File: src/rtl/csmult_arbiter.sv
// Round-robin front end that time-shares one combinational carry-save multiplier
// among NREQ requesters, with a fixed settle window and a single response channel.

module csmulti_fullbasecell #(
  parameter int bitsize = 8
) (
  input  logic [bitsize-1:0]   a_i,
  input  logic [bitsize-1:0]   b_i,
  output logic [2*bitsize-1:0] p_o
);

  localparam int PW = 2 * bitsize;

  logic [PW-1:0] sum;
  logic [PW-1:0] carry;
  logic [PW-1:0] pp;
  logic [PW-1:0] sum_n;
  logic [PW-1:0] carry_n;

  // Each partial-product row is folded into a redundant sum/carry pair through a
  // row of full adders; only the final merge uses a carry-propagating adder.
  always_comb begin
    sum     = '0;
    carry   = '0;
    pp      = '0;
    sum_n   = '0;
    carry_n = '0;
    for (int i = 0; i < bitsize; i++) begin
      pp                = '0;
      pp[i +: bitsize]  = a_i & {bitsize{b_i[i]}};
      sum_n             = sum ^ carry ^ pp;
      carry_n           = ((sum & carry) | (sum & pp) | (carry & pp)) << 1;
      sum               = sum_n;
      carry             = carry_n;
    end
    p_o = sum + carry;
  end

endmodule

module csmult_arbiter #(
  parameter int BITSIZE    = 8,
  parameter int NREQ       = 4,
  parameter int MUL_CYCLES = 2,
  parameter int IDW        = $clog2(NREQ)
) (
  input  logic                    clk_i,
  input  logic                    rst_ni,
  input  logic [NREQ-1:0]         req_valid_i,
  output logic [NREQ-1:0]         req_ready_o,
  input  logic [NREQ*BITSIZE-1:0] req_a_i,
  input  logic [NREQ*BITSIZE-1:0] req_b_i,
  output logic                    resp_valid_o,
  input  logic                    resp_ready_i,
  output logic [2*BITSIZE-1:0]    resp_product_o,
  output logic [IDW-1:0]          resp_id_o,
  output logic                    busy_o,
  output logic [15:0]             op_count_o
);

  localparam int CW = $clog2(MUL_CYCLES + 1);

  typedef enum logic [1:0] {
    IDLE,
    MUL,
    RESP
  } state_e;

  state_e               state_q;
  logic [IDW-1:0]       last_grant_q;
  logic [IDW-1:0]       id_q;
  logic [IDW-1:0]       resp_id_q;
  logic [BITSIZE-1:0]   a_q;
  logic [BITSIZE-1:0]   b_q;
  logic [CW-1:0]        cnt_q;
  logic [2*BITSIZE-1:0] resp_product_q;
  logic                 resp_valid_q;
  logic                 busy_q;
  logic [15:0]          op_count_q;
  logic [15:0]          op_count_d;

  logic [BITSIZE-1:0]   a_slice [NREQ];
  logic [BITSIZE-1:0]   b_slice [NREQ];
  logic [IDW-1:0]       grant_idx;
  logic [IDW-1:0]       cand;
  logic                 grant_found;
  logic                 accept;
  logic [2*BITSIZE-1:0] mul_p;

  always_comb begin
    for (int i = 0; i < NREQ; i++) begin
      a_slice[i] = req_a_i[i*BITSIZE +: BITSIZE];
      b_slice[i] = req_b_i[i*BITSIZE +: BITSIZE];
    end
  end

  // Search starts just past the last accepted requester, so a requester that was
  // served goes to the back of the line while refused ones keep their place.
  always_comb begin
    grant_found = 1'b0;
    grant_idx   = '0;
    cand        = '0;
    for (int k = 1; k <= NREQ; k++) begin
      cand = IDW'((int'(last_grant_q) + k) % NREQ);
      if (!grant_found && req_valid_i[cand]) begin
        grant_found = 1'b1;
        grant_idx   = cand;
      end
    end
  end

  assign accept      = rst_ni && (state_q == IDLE) && grant_found;
  assign req_ready_o = accept ? (NREQ'(1) << grant_idx) : '0;
  assign op_count_d  = op_count_q + 16'd1;

  csmulti_fullbasecell #(
    .bitsize(BITSIZE)
  ) u_mul (
    .a_i(a_q),
    .b_i(b_q),
    .p_o(mul_p)
  );

  // The counter is loaded with the full settle window on accept; the product is
  // sampled on the edge where it reaches one, i.e. MUL_CYCLES edges after accept.
  always_ff @(posedge clk_i or negedge rst_ni) begin
    if (!rst_ni) begin
      state_q        <= IDLE;
      last_grant_q   <= IDW'(NREQ - 1);
      a_q            <= '0;
      b_q            <= '0;
      id_q           <= '0;
      cnt_q          <= '0;
      resp_product_q <= '0;
      resp_id_q      <= '0;
      resp_valid_q   <= 1'b0;
      busy_q         <= 1'b0;
      op_count_q     <= '0;
    end else begin
      case (state_q)
        IDLE: begin
          if (accept) begin
            a_q          <= a_slice[grant_idx];
            b_q          <= b_slice[grant_idx];
            id_q         <= grant_idx;
            last_grant_q <= grant_idx;
            cnt_q        <= CW'(MUL_CYCLES);
            busy_q       <= 1'b1;
            state_q      <= MUL;
          end
        end
        MUL: begin
          cnt_q <= cnt_q - CW'(1);
          if (cnt_q == CW'(1)) begin
            resp_product_q <= mul_p;
            resp_id_q      <= id_q;
            resp_valid_q   <= 1'b1;
            state_q        <= RESP;
          end
        end
        RESP: begin
          if (resp_ready_i) begin
            resp_valid_q <= 1'b0;
            op_count_q   <= op_count_d;
            busy_q       <= 1'b0;
            state_q      <= IDLE;
          end
        end
        default: begin
          state_q <= IDLE;
        end
      endcase
    end
  end

  assign resp_valid_o   = resp_valid_q;
  assign resp_product_o = resp_product_q;
  assign resp_id_o      = resp_id_q;
  assign busy_o         = busy_q;
  assign op_count_o     = op_count_q;

endmodule

File: config.mk
export PLATFORM = asap7
export DESIGN_NAME = csmult_arbiter
export DESIGN_NICKNAME = d
export VERILOG_FILES = /design/src/rtl/csmult_arbiter.sv
export SDC_FILE = /design/constraint.sdc
export NUM_CORES = 1
export LEC_CHECK = 0
export ABC_AREA = 1
export BUFFER_PORTS_ARGS = -buffer_cell BUFx2_ASAP7_75t_R
export CORE_MARGIN = 1
export CORE_UTILIZATION = 35
export CORNER = WC
export DETAILED_ROUTE_END_ITERATION = 7
export PLACE_DENSITY_LB_ADDON = 0.2
export SLEW_MARGIN = 10
export SYNTH_ARGS = -nofsm -noshare
export SYNTH_HDL_FRONTEND = slang
export SYNTH_SLANG_ARGS = --single-unit
File: constraint.sdc
# times in ps, capacitances in fF
create_clock -name clk_i -period 1380 [get_ports clk_i]
set_clock_uncertainty 15 [all_clocks]
set_input_delay 69 -clock clk_i [delete_from_list [all_inputs] [get_ports clk_i]]
set_output_delay 69 -clock clk_i [all_outputs]
set_load 1 [all_outputs]
==> out/results.tsv, run 1 <==
stage	metric	value	unit
run_status	outcome	finished, final reports clean	
sta	hold_viol	0	
place	dpl.hpwl	1.301	mm
cells_and_area	postLayoutCellArea	96.58	µm²
route	antenna_left	0	
floorplan	pin_count	111	
sta	setup-tns-final	0	ps
clocking	htree_num_levels	3	
yosys	synth_area_leaders	DFFASRHQNx1, FAx1, NOR2x1, NAND2x1, AOI21x1	
clocking	cts_buffer_depth	2	
route	drc	0	
cells_and_area	insertedDiodeCount	0	
sta	fmax	852.3	MHz
global_route	grt-ovfl-total	0	
clocking	cts_buffers	9	
global_route	grt_pass1_wl	2.622	mm
setup_path	end_kind	flop	
sta	slew_headroom	25.64	%
sta	worstMarginPinSlew	238.0	ps
yosys	synthCells	666	
clocking	root_buffer	BUFx4	
floorplan	start_util	35.83	%
route	route.m4.wl	140	µm
floorplan	rows	56	
global_route	grt_pass1_vias	5429	
cells_and_area	syn2layout_area_growth	16.25	%
setup_path	slowest_delay	148	ps
setup_path	crit_path_frequent_cell	FAx1	
yosys	synth_async_sr_flop_share	100.0	%
global_route	grt_use_total	6.628	%
cells_and_area	drive_above_1_share	26.87	%
setup_path	startpoint_type	flop	
route	via_per_inst	5.847	
route	dr_wl_m3	709	µm
floorplan	core_area	231.9	µm²
setup_path	crit_arrival	1215	ps
job	maxCapViolCount	0	
setup_path	crit_path_top_delay_cell	DFFASRHQNx1	
clocking	cts.sinks	60	
cells_and_area	nets	934	
floorplan	die_h	17.41	µm
place	place_ws	201.3	ps
route	wl	1.560	mm
sta	rsz0062_at_grt	false	
global_route	grt_max_degree	35	
clocking	cts_tree	done	
route	dr.pass1.iters	2	
sta	postLayoutSetupSlackWorst	206.7	ps
setup_path	crit_chain	NOR2x1, AND2x2, INVx1, AND2x2, FAx1, INVx1, FAx1, FAx1, INVx1, FAx1, FAx1, INVx1, FAx1, NOR2x1, FAx1, OR3x1, OA21x2, AND2x2, OAI21x1, OAI21x1	
clocking	cts_resized	0	
min_path	min_path_type	input pin to flop	
setup_path	crit_family	adder cells	
clocking	clock_latency	92	ps
yosys	synth_top_area_cell	DFFASRHQNx1	
yosys	syn_area	83.08	µm²
place	gp_congestion	0.5466	
yosys	ys_warn_count	1	
floorplan	dieArea	303.0	µm²
route	avgRoutedWirePerCell	1.656	µm
yosys	synth.avg_cell_area	0.1247	µm²
sta	period_needed	1173	ps
setup_path	critPathMaxFanout	9	
route	via_count	5508	
floorplan	dieWidth	17.41	µm
place	placed_area	94.62	µm²
yosys	ys_types	37	
place	io_buffers	110	
setup_path	cp_num_buf_inv	4	
clocking	path_clk_slew	34	ps
yosys	yosysSeqAreaShare	27.38	%
route	m2_length	680	µm
yosys	synth_top_cell_area_share	27.38	%
sta	period_share	85.02	%
yosys	synth-seq-cells	60	
setup_path	worstSetupPathType	flop to flop	
sta	drv_slew	0	
yosys	ys.flop_type	DFFASRHQNx1	
route	drt_iter0_drc	93	
setup_path	critical_path_required	1422	ps
sta	finalSetupViolCount	0	
final timing paths:
| path | cells after the start | end | from | slack [ps] |
|---|---|---|---|---|
| worst min-delay path | 5 | b_q[6] | req_b_i[22] | 9 |
| max in group asynchronous | 3 | last_grant_q[1] | rst_ni | 1182 |
| min in group asynchronous | 3 | resp_product_o[15] | rst_ni | 43 |
| worst max register to register | 20 | resp_product_o[14] | b_q[0] | 207 |
| worst max-delay path | 20 | resp_product_o[14] | b_q[0] | 207 |
| worst min register to register | 1 | resp_product_o[14] | resp_product_o[14] | 67 |
metrics by stage:
stage | hold WS [ps] | utilization [%] | std cells
after global placement | 67.90 | 40.81 | 923
after global routing | 4.253 | 41.65 | 942
after detailed placement | 68.56 | 40.81 | 923
after CTS | 5.315 | 41.65 | 942
final | 8.839 | 41.65 | 942
after floorplan | 11.16 | - | 725
cell type report:
class,count,area (µm²)
clock inverter,7,0.8165
sequential,60,22.74
tap,112,3.266
fill,1285,135.3
clock buffer,9,0.9185
inverter,125,5.599
tie,60,2.624
timing repair buffer,119,8.690
multi-input combinational,450,51.92
cells in the mapped netlist, types with 8 or more instances:
master       count
INVx1          120
NOR2x1          83
NAND2x1         74
DFFASRHQNx1     60
AOI21x1         45
OAI21x1         44
FAx1            38
AO21x1          32
AND2x2          21
XOR2x2          21
BUFx2           20
AND3x1          17
NAND3x1         17
OA21x2          14
XNOR2x2         10
NAND2x2          8
cells in the final DEF, fill, tap and decap left out:
cell          count
INVx1           120
BUFx2           118
NOR2x1           83
NAND2x1          74
DFFASRHQNx1      60
TIEHIx1          60
AOI21x1          45
OAI21x1          44
FAx1             38
AO21x1           32
AND2x2           21
XOR2x2           21
AND3x1           17
NAND3x1          17
OA21x2           14
XNOR2x2          10
BUFx4             9
NAND2x2           8
NOR3x1            6
INVx3             5
OR3x1             4
INVx5             3
AND2x4            3
INVx2             3
OAI22x1           2
NOR2x2            2
AO22x1            2
OR4x1             1
AND3x2            1
NAND3x2           1
AOI211x1          1
OR2x2             1
MAJx2             1
AOI22x1           1
CKINVDCx5p33      1
BUFx3             1
kinds of logic after synthesis:
family | count (synthesis) | synth area share, %
XOR/XNOR | 31 | 5.985
buffers and inverters | 155 | 10.07
other | 1 | 0.05265
AND/OR/NAND/NOR | 239 | 28.38
AO/OA/AOI/OAI | 141 | 18.64
flip-flops | 60 | 27.38
adder cells (fa/ha/maj) | 39 | 9.495
timing repair:
| item | 4_1_cts | 5_1_grt |
|---|---|---|
| setup buffers | 0 | 0 |
| hold buffers | 3 | 0 |
| endpoints found under the hold margin | 27 | 0 |
per-layer routing:
metal  track usage [%]  share of wire [%]
M2               15.99                 44
M3               12.12                 45
M4               3.141                9.0
M5               1.377                1.9
M6                   0                  0
M7                   0                  0
flip-flops by register name (all words and copies together) (netlist names):
register        flops
cnt_q               2
op_count_o         16
resp_valid_o        1
last_grant_q        2
b_q                 8
id_q                2
resp_id_o           2
resp_product_o     16
state_q             2
busy_o              1
a_q                 8
worst reg2reg max path, stage by stage (launching register included):
cell and delay (ps):
DFFASRHQNx1 148, NOR2x1 57, AND2x2 47, INVx1 17
AND2x2 33, FAx1 66, INVx1 28, FAx1 101
FAx1 56, INVx1 34, FAx1 103, FAx1 48
INVx1 29, FAx1 93, NOR2x1 52, FAx1 60
OR3x1 49, OA21x2 39, AND2x2 31, OAI21x1 16
OAI21x1 18
Power of run 1 is left out: the tool's default activity adds up to more than one toggle a clock period on the data nets, which glitch-free logic cannot reach.
==> run 2: changes to the inputs <==
ABC_AREA = unset   (was 1)
==> out/results.tsv, run 2 <==
stage	metric	value	unit	change
job	maxCapViolCount	0		unchanged
place	place_ws	108.2	ps	-93.03 ps
sta	period_needed	1263	ps	+89.30 ps
min_path	min_path_type	input pin to asynchronous set/reset pin		
clocking	clock_latency	91	ps	about the same
cells_and_area	insertedDiodeCount	0		unchanged
setup_path	slowest_delay	167	ps	+19 ps
sta	slew_headroom	23.37	%	-2.3 points
cells_and_area	instances_no_fill	855		-9.2%
route	highest_layer	M5		
clocking	htree_num_levels	3		unchanged
yosys	syn_area	73.37	µm²	-12%
route	drc	0		unchanged
setup_path	crit_path_top_delay_cell	DFFASRHQNx1		
place	io_buffers	110		unchanged
sta	setup-tns-final	0	ps	unchanged
floorplan	die_h	16.48	µm	-5.3%
cells_and_area	layout_commonest_cell	BUFx2		
setup_path	cp_num_buf_inv	2		-2
setup_path	critical_path_required	1433	ps	+11 ps
yosys	synth_top_cell_area_share	31.00	%	+3.6 points
setup_path	critPathMaxFanout	13		+4
yosys	synth_area_leaders	DFFASRHQNx1, FAx1, AO21x1, XNOR2x2, AND2x2		
yosys	synth.avg_cell_area	0.1261	µm²	+1.1%
yosys	ys_warn_count	1		unchanged
sta	worstMarginPinSlew	245.2	ps	+7.247 ps
route	via_per_inst	6.195		+6.0%
route	wl	1.431	mm	-8.3%
cells_and_area	n_fill_cell	1057		-18%
place	dp.cells	830		-10%
clocking	root_buffer	BUFx4		
cells_and_area	final_cell_mix	BUFx2, INVx1, DFFASRHQNx1, TIEHIx1, AO21x1		
setup_path	crit_chain	NOR2x1, XNOR2x2, AO222x2, FAx1, FAx1, FAx1, FAx1, INVx1, FAx1, INVx1, AND2x2, FAx1, MAJx2, MAJx2, MAJx2, MAJx2, XNOR2x2, AO21x1		
yosys	ys.flop_type	DFFASRHQNx1		
place	gp_congestion	0.5569		+1.9%
global_route	grt_use_total	6.729	%	+0.10 points
route	m2_length	585	µm	-14%
place	dpl.hpwl	1.180	mm	-9.3%
floorplan	dieArea	271.5	µm²	-10%
global_route	grt_max_degree	41		+17%
clocking	cts.sinks	60		unchanged
run_status	outcome	finished, final reports clean		
sta	hold_viol	0		unchanged
setup_path	crit_path_frequent_cell	FAx1		
cells_and_area	nets	854		-8.6%
global_route	grt_pass1_wl	2.388	mm	-8.9%
clocking	cts_tree	done		
sta	fmax	792.0	MHz	-7.1%
sta	period_share	91.49	%	+6.5 points
floorplan	core_area	206.3	µm²	-11%
yosys	synthCells	582		-13%
yosys	yosysMostFrequentCell	INVx1		
route	avgRoutedWirePerCell	1.674	µm	+1.1%
sta	postLayoutSetupSlackWorst	117.4	ps	-89.30 ps
global_route	grt-ovfl-total	0		unchanged
yosys	synthTopCellsByCount	INVx1, DFFASRHQNx1, AO21x1, AND2x2, FAx1		
global_route	grt_pass1_vias	5081		-6.4%
sta	finalSetupViolCount	0		unchanged
route	drt_iter0_drc	147		+58%
cells_and_area	drive_above_1_share	39.39	%	+13 points
route	dr_wl_m3	651	µm	-8.2%
yosys	synth_async_sr_flop_share	100.0	%	unchanged
route	via_count	5297		-3.8%
floorplan	dieWidth	16.48	µm	-5.3%
floorplan	pin_count	111		unchanged
cells_and_area	syn2layout_area_growth	19.32	%	
yosys	ys_types	35		-5.4%
setup_path	startpoint_type	flop		
yosys	synth_top_area_cell	DFFASRHQNx1		
sta	drv_slew	0		unchanged
yosys	yosysSeqAreaShare	31.00	%	+3.6 points
route	route.m4.wl	153	µm	+9.3%
clocking	cts_buffer_depth	2		unchanged
floorplan	start_util	35.56	%	-0.27 points
yosys	synth-seq-cells	60		unchanged
clocking	cts_buffers	9		unchanged
clocking	path_clk_slew	35	ps	about the same
setup_path	crit_family	adder cells		
sta	rsz0062_at_grt	false		
route	antenna_left	0		unchanged
setup_path	worstSetupPathType	flop to flop		
setup_path	crit_arrival	1316	ps	+101 ps
floorplan	rows	53		-5.4%
setup_path	end_kind	flop		
route	dr.pass1.iters	4		+2
[run 2: cell count changes after synthesis, moves of 18 or more]
cell	change
NAND2x1	-57
NOR2x1	-46
OR2x2	+32
AO21x1	+21
OR3x1	+23
AOI21x1	-41
OAI21x1	-34
XNOR2x2	+18
INVx1	-20
XOR2x2	-20
AND2x2	+29
[run 2: cell type report]
class                      instances  area (µm²)  area share (%)
clock buffer                      11       1.327           1.516
clock inverter                     4      0.3791          0.4330
inverter                         100       4.374           4.997
multi-input combinational        384       43.51           49.70
sequential                        60       22.74           25.98
tap                              106       3.091           3.531
tie                               60       2.624           2.998
timing repair buffer             130       9.492           10.84
[run 2: cell families (layout without fill, tap and decap cells)]
logic type	Yosys count	after routing	synth area share (%)
simple gates	186	186	22.54
buf+inv	137	245	9.638
compound gates	124	124	18.54
flops	60	60	31.00
fa+ha+maj	44	44	11.65
xor+xnor	30	30	6.578
other cells	1	60	0.05962
[run 2: final timing paths]
kind | depth (start not counted) | to | slack, ps | startpoint
worst max-delay path | 18 | resp_product_o[14] | 117 | b_q[1]
worst min-delay path | 2 | op_count_o[12] | 8 | rst_ni
worst max register to register | 18 | resp_product_o[14] | 117 | b_q[1]
worst min register to register | 1 | cnt_q[0] | 68 | cnt_q[0]
max in group asynchronous | 3 | b_q[6] | 1158 | rst_ni
min in group clk_i | 3 | b_q[5] | 19 | req_b_i[21]
[run 2: through the flow]
stage / area, µm² / hold WS [ps] / utilization [%]
floorplan: 75.95 / 11.16 / -
finish: 87.54 / 7.816 / 42.43
global placement: 85.10 / 65.77 / 41.25
global route: 87.54 / 10.04 / 42.43
detailed placement: 85.10 / 69.30 / 41.25
CTS: 87.54 / 10.17 / 42.43
[run 2: repair_timing]
item / 4_1_cts / 5_1_grt
setup buffers: 0 / 0
setup endpoints to repair: 0 / 0
hold buffers: 10 / 0
resized for setup: 0 / 0
endpoints found under the hold margin: 45 / 0
[run 2: metal layers]
layer / track usage, % / vias to the layer above
M1: - / 2052
M5: 2.243 / 0
M2: 15.45 / 2932
M6: 0 / 0
M4: 3.311 / 49
M3: 12.26 / 264
M7: 0 / -
[run 2: worst register-to-register path, delay by kind of cell, from the launching register on]
family,cells,stage delay [ps]
AND/OR/NAND/NOR,2,118
buffers and inverters,2,69
XOR/XNOR,2,99
flip-flops,1,167
adder cells (fa/ha/maj),10,676
AO/OA/AOI/OAI,2,95
Power of run 2 is left out for the same reason.
==> run 3: changes to the inputs <==
clock period = 1222 ps   (was 1380 ps; I/O delays follow)
==> out/results.tsv, run 3 (synthesized netlist as in run 2, its figures left out) <==
stage	metric	value	unit	change
run_status	outcome	finished, final reports clean		
route	m2_length	599	µm	+2.4%
floorplan	dieArea	271.5	µm²	unchanged
setup_path	end_kind	flop		
sta	hold_viol	0		unchanged
clocking	path_clk_slew	37	ps	+2 ps
place	io_buffers	110		unchanged
sta	finalSetupViolCount	0		unchanged
route	drt_iter0_drc	135		-8.2%
cells_and_area	layout_commonest_cell	BUFx2		
min_path	min_path_type	input pin to asynchronous set/reset pin		
setup_path	ff2ff_setup_slack	37	ps	-81 ps
sta	period_needed	1185	ps	-77.45 ps
route	dr.pass1.iters	4		unchanged
floorplan	core_area	206.3	µm²	unchanged
job	maxCapViolCount	0		unchanged
clocking	cts.sinks	60		unchanged
setup_path	worstSetupPathType	flop to flop		
global_route	grt_use_m4	3.134	%	-0.18 points
floorplan	die_h	16.48	µm	unchanged
setup_path	critical_path_required	1270	ps	-164 ps
global_route	grt_max_degree	41		unchanged
global_route	busiest_layer	M2		
clocking	clock_latency	93	ps	+2 ps
clocking	cts_buffer_depth	2		unchanged
cells_and_area	postLayoutCellArea	89.20	µm²	+1.9%
cells_and_area	regArea	22.74	µm²	unchanged
cells_and_area	syn2layout_area_growth	21.58	%	
global_route	gr-usage-m3	13.24	%	+0.98 points
sta	fmax	843.8	MHz	+6.5%
global_route	grt_pass1_vias	5243		+3.2%
cells_and_area	insertedDiodeCount	0		unchanged
place	dpl.hpwl	1.221	mm	+3.4%
route	dr_wl_m3	698	µm	+7.2%
setup_path	critPathMaxFanout	4		-9
clocking	root_buffer	BUFx4		
route	wl	1.481	mm	+3.5%
cells_and_area	instances_no_fill	877		+2.6%
setup_path	crit_arrival	1233	ps	-83 ps
route	antenna_left	0		unchanged
sta	rsz0062_at_grt	true		
global_route	grt-ovfl-total	0		unchanged
route	avgRoutedWirePerCell	1.689	µm	+0.90%
cells_and_area	nets	875		+2.5%
place	dp.cells	841		+1.3%
route	drc	0		unchanged
route	via_count	5346		+0.93%
sta	worstMarginPinSlew	246.8	ps	+1.605 ps
sta	period_share	96.98	%	+5.5 points
sta	slew_headroom	22.87	%	-0.50 points
clocking	cts_buffers	9		unchanged
route	route.m4.wl	140	µm	-8.5%
global_route	grt_use_total	7.040	%	+0.31 points
sta	setup-tns-final	0	ps	unchanged
clocking	htree_num_levels	3		unchanged
floorplan	pin_count	111		unchanged
setup_path	startpoint_type	flop		
global_route	grt_pass1_wl	2.484	mm	+4.0%
cells_and_area	multiInputGateArea	43.51	µm²	unchanged
clocking	cts_tree	done		
setup_path	crit_path_top_delay_cell	DFFASRHQNx1		
sta	drv_slew	0		unchanged
setup_path	crit_path_frequent_cell	FAx1		
cells_and_area	n_fill_cell	1107		+4.7%
place	placed_area	85.91	µm²	+0.94%
floorplan	start_util	35.56	%	unchanged
place	gp_congestion	0.5646		+1.4%
floorplan	rows	53		unchanged
setup_path	slowest_delay	116	ps	-51 ps
cells_and_area	final_cell_mix	BUFx2, INVx1, DFFASRHQNx1, TIEHIx1, AO21x1		
route	via_per_inst	6.096		-1.6%
global_route	globalRoutem2Util	16.04	%	+0.59 points
cells_and_area	drive_above_1_share	41.25	%	+1.9 points
floorplan	dieWidth	16.48	µm	unchanged
setup_path	crit_chain	BUFx3, NOR2x1, XNOR2x2, FAx1, INVx1, FAx1, FAx1, INVx1, FAx1, FAx1, INVx1, FAx1, INVx1, AND2x2, FAx1, MAJx2, MAJx2, MAJx2, MAJx2, XNOR2x2, AO21x1		
-- run 3: routing by layer --
layer  share of wire (%)  up-vias
M7                     0        -
M6                     0        0
M5                   3.0        0
M1                     -     2095
M4                   9.5       51
M3                    47      257
M2                    40     2943
-- run 3: area by class of cell --
class / count / share of cell area (%)
sequential: 60 / 25.50
clock inverter: 5 / 0.4740
timing repair buffer: 151 / 12.49
inverter: 100 / 4.936
multi-input combinational: 384 / 48.77
clock buffer: 11 / 1.422
tie: 60 / 2.942
tap: 106 / 3.465
-- run 3: repair_timing --
item / CTS / global route
pin swaps: 2 / 9
setup endpoints to repair: 1 / 1
resized for setup: 0 / 7
hold buffers: 10 / 0
endpoints found under the hold margin: 45 / 0
setup buffers: 3 / 7
-- run 3: path summary, 6_finish.rpt --
check	from	end	cells after the start
min reg2reg	cnt_q[0]	cnt_q[0]	1
min in group clk_i	req_a_i[1]	a_q[1]	3
max	b_q[1]	resp_product_o[14]	21
min	rst_ni	resp_product_o[9]	2
max in group asynchronous	rst_ni	b_q[2]	3
max reg2reg	b_q[1]	resp_product_o[14]	21
-- run 3: per-stage QoR --
step                hold slack, ps  setup WS (ps)  util (%)
finish                       1.714          36.88     43.23
global route                0.6847         -19.31     43.23
CTS                         0.7591          2.559     42.92
detailed placement           67.38         -8.352     41.64
global placement             65.76          24.15     41.64
floorplan                    3.258          8.027         -
-- run 3: critical path, delay by kind of cell, from the launching register on --
family	cells	cell delay, ps
xor gates and xnor gates	2	105
AOI/OAI and AO/OA	1	26
and+or+nand+nor	2	55
DFF	1	116
adders and majority gates	11	671
buffers and inverters	5	165
Power of run 3 is left out for the same reason.
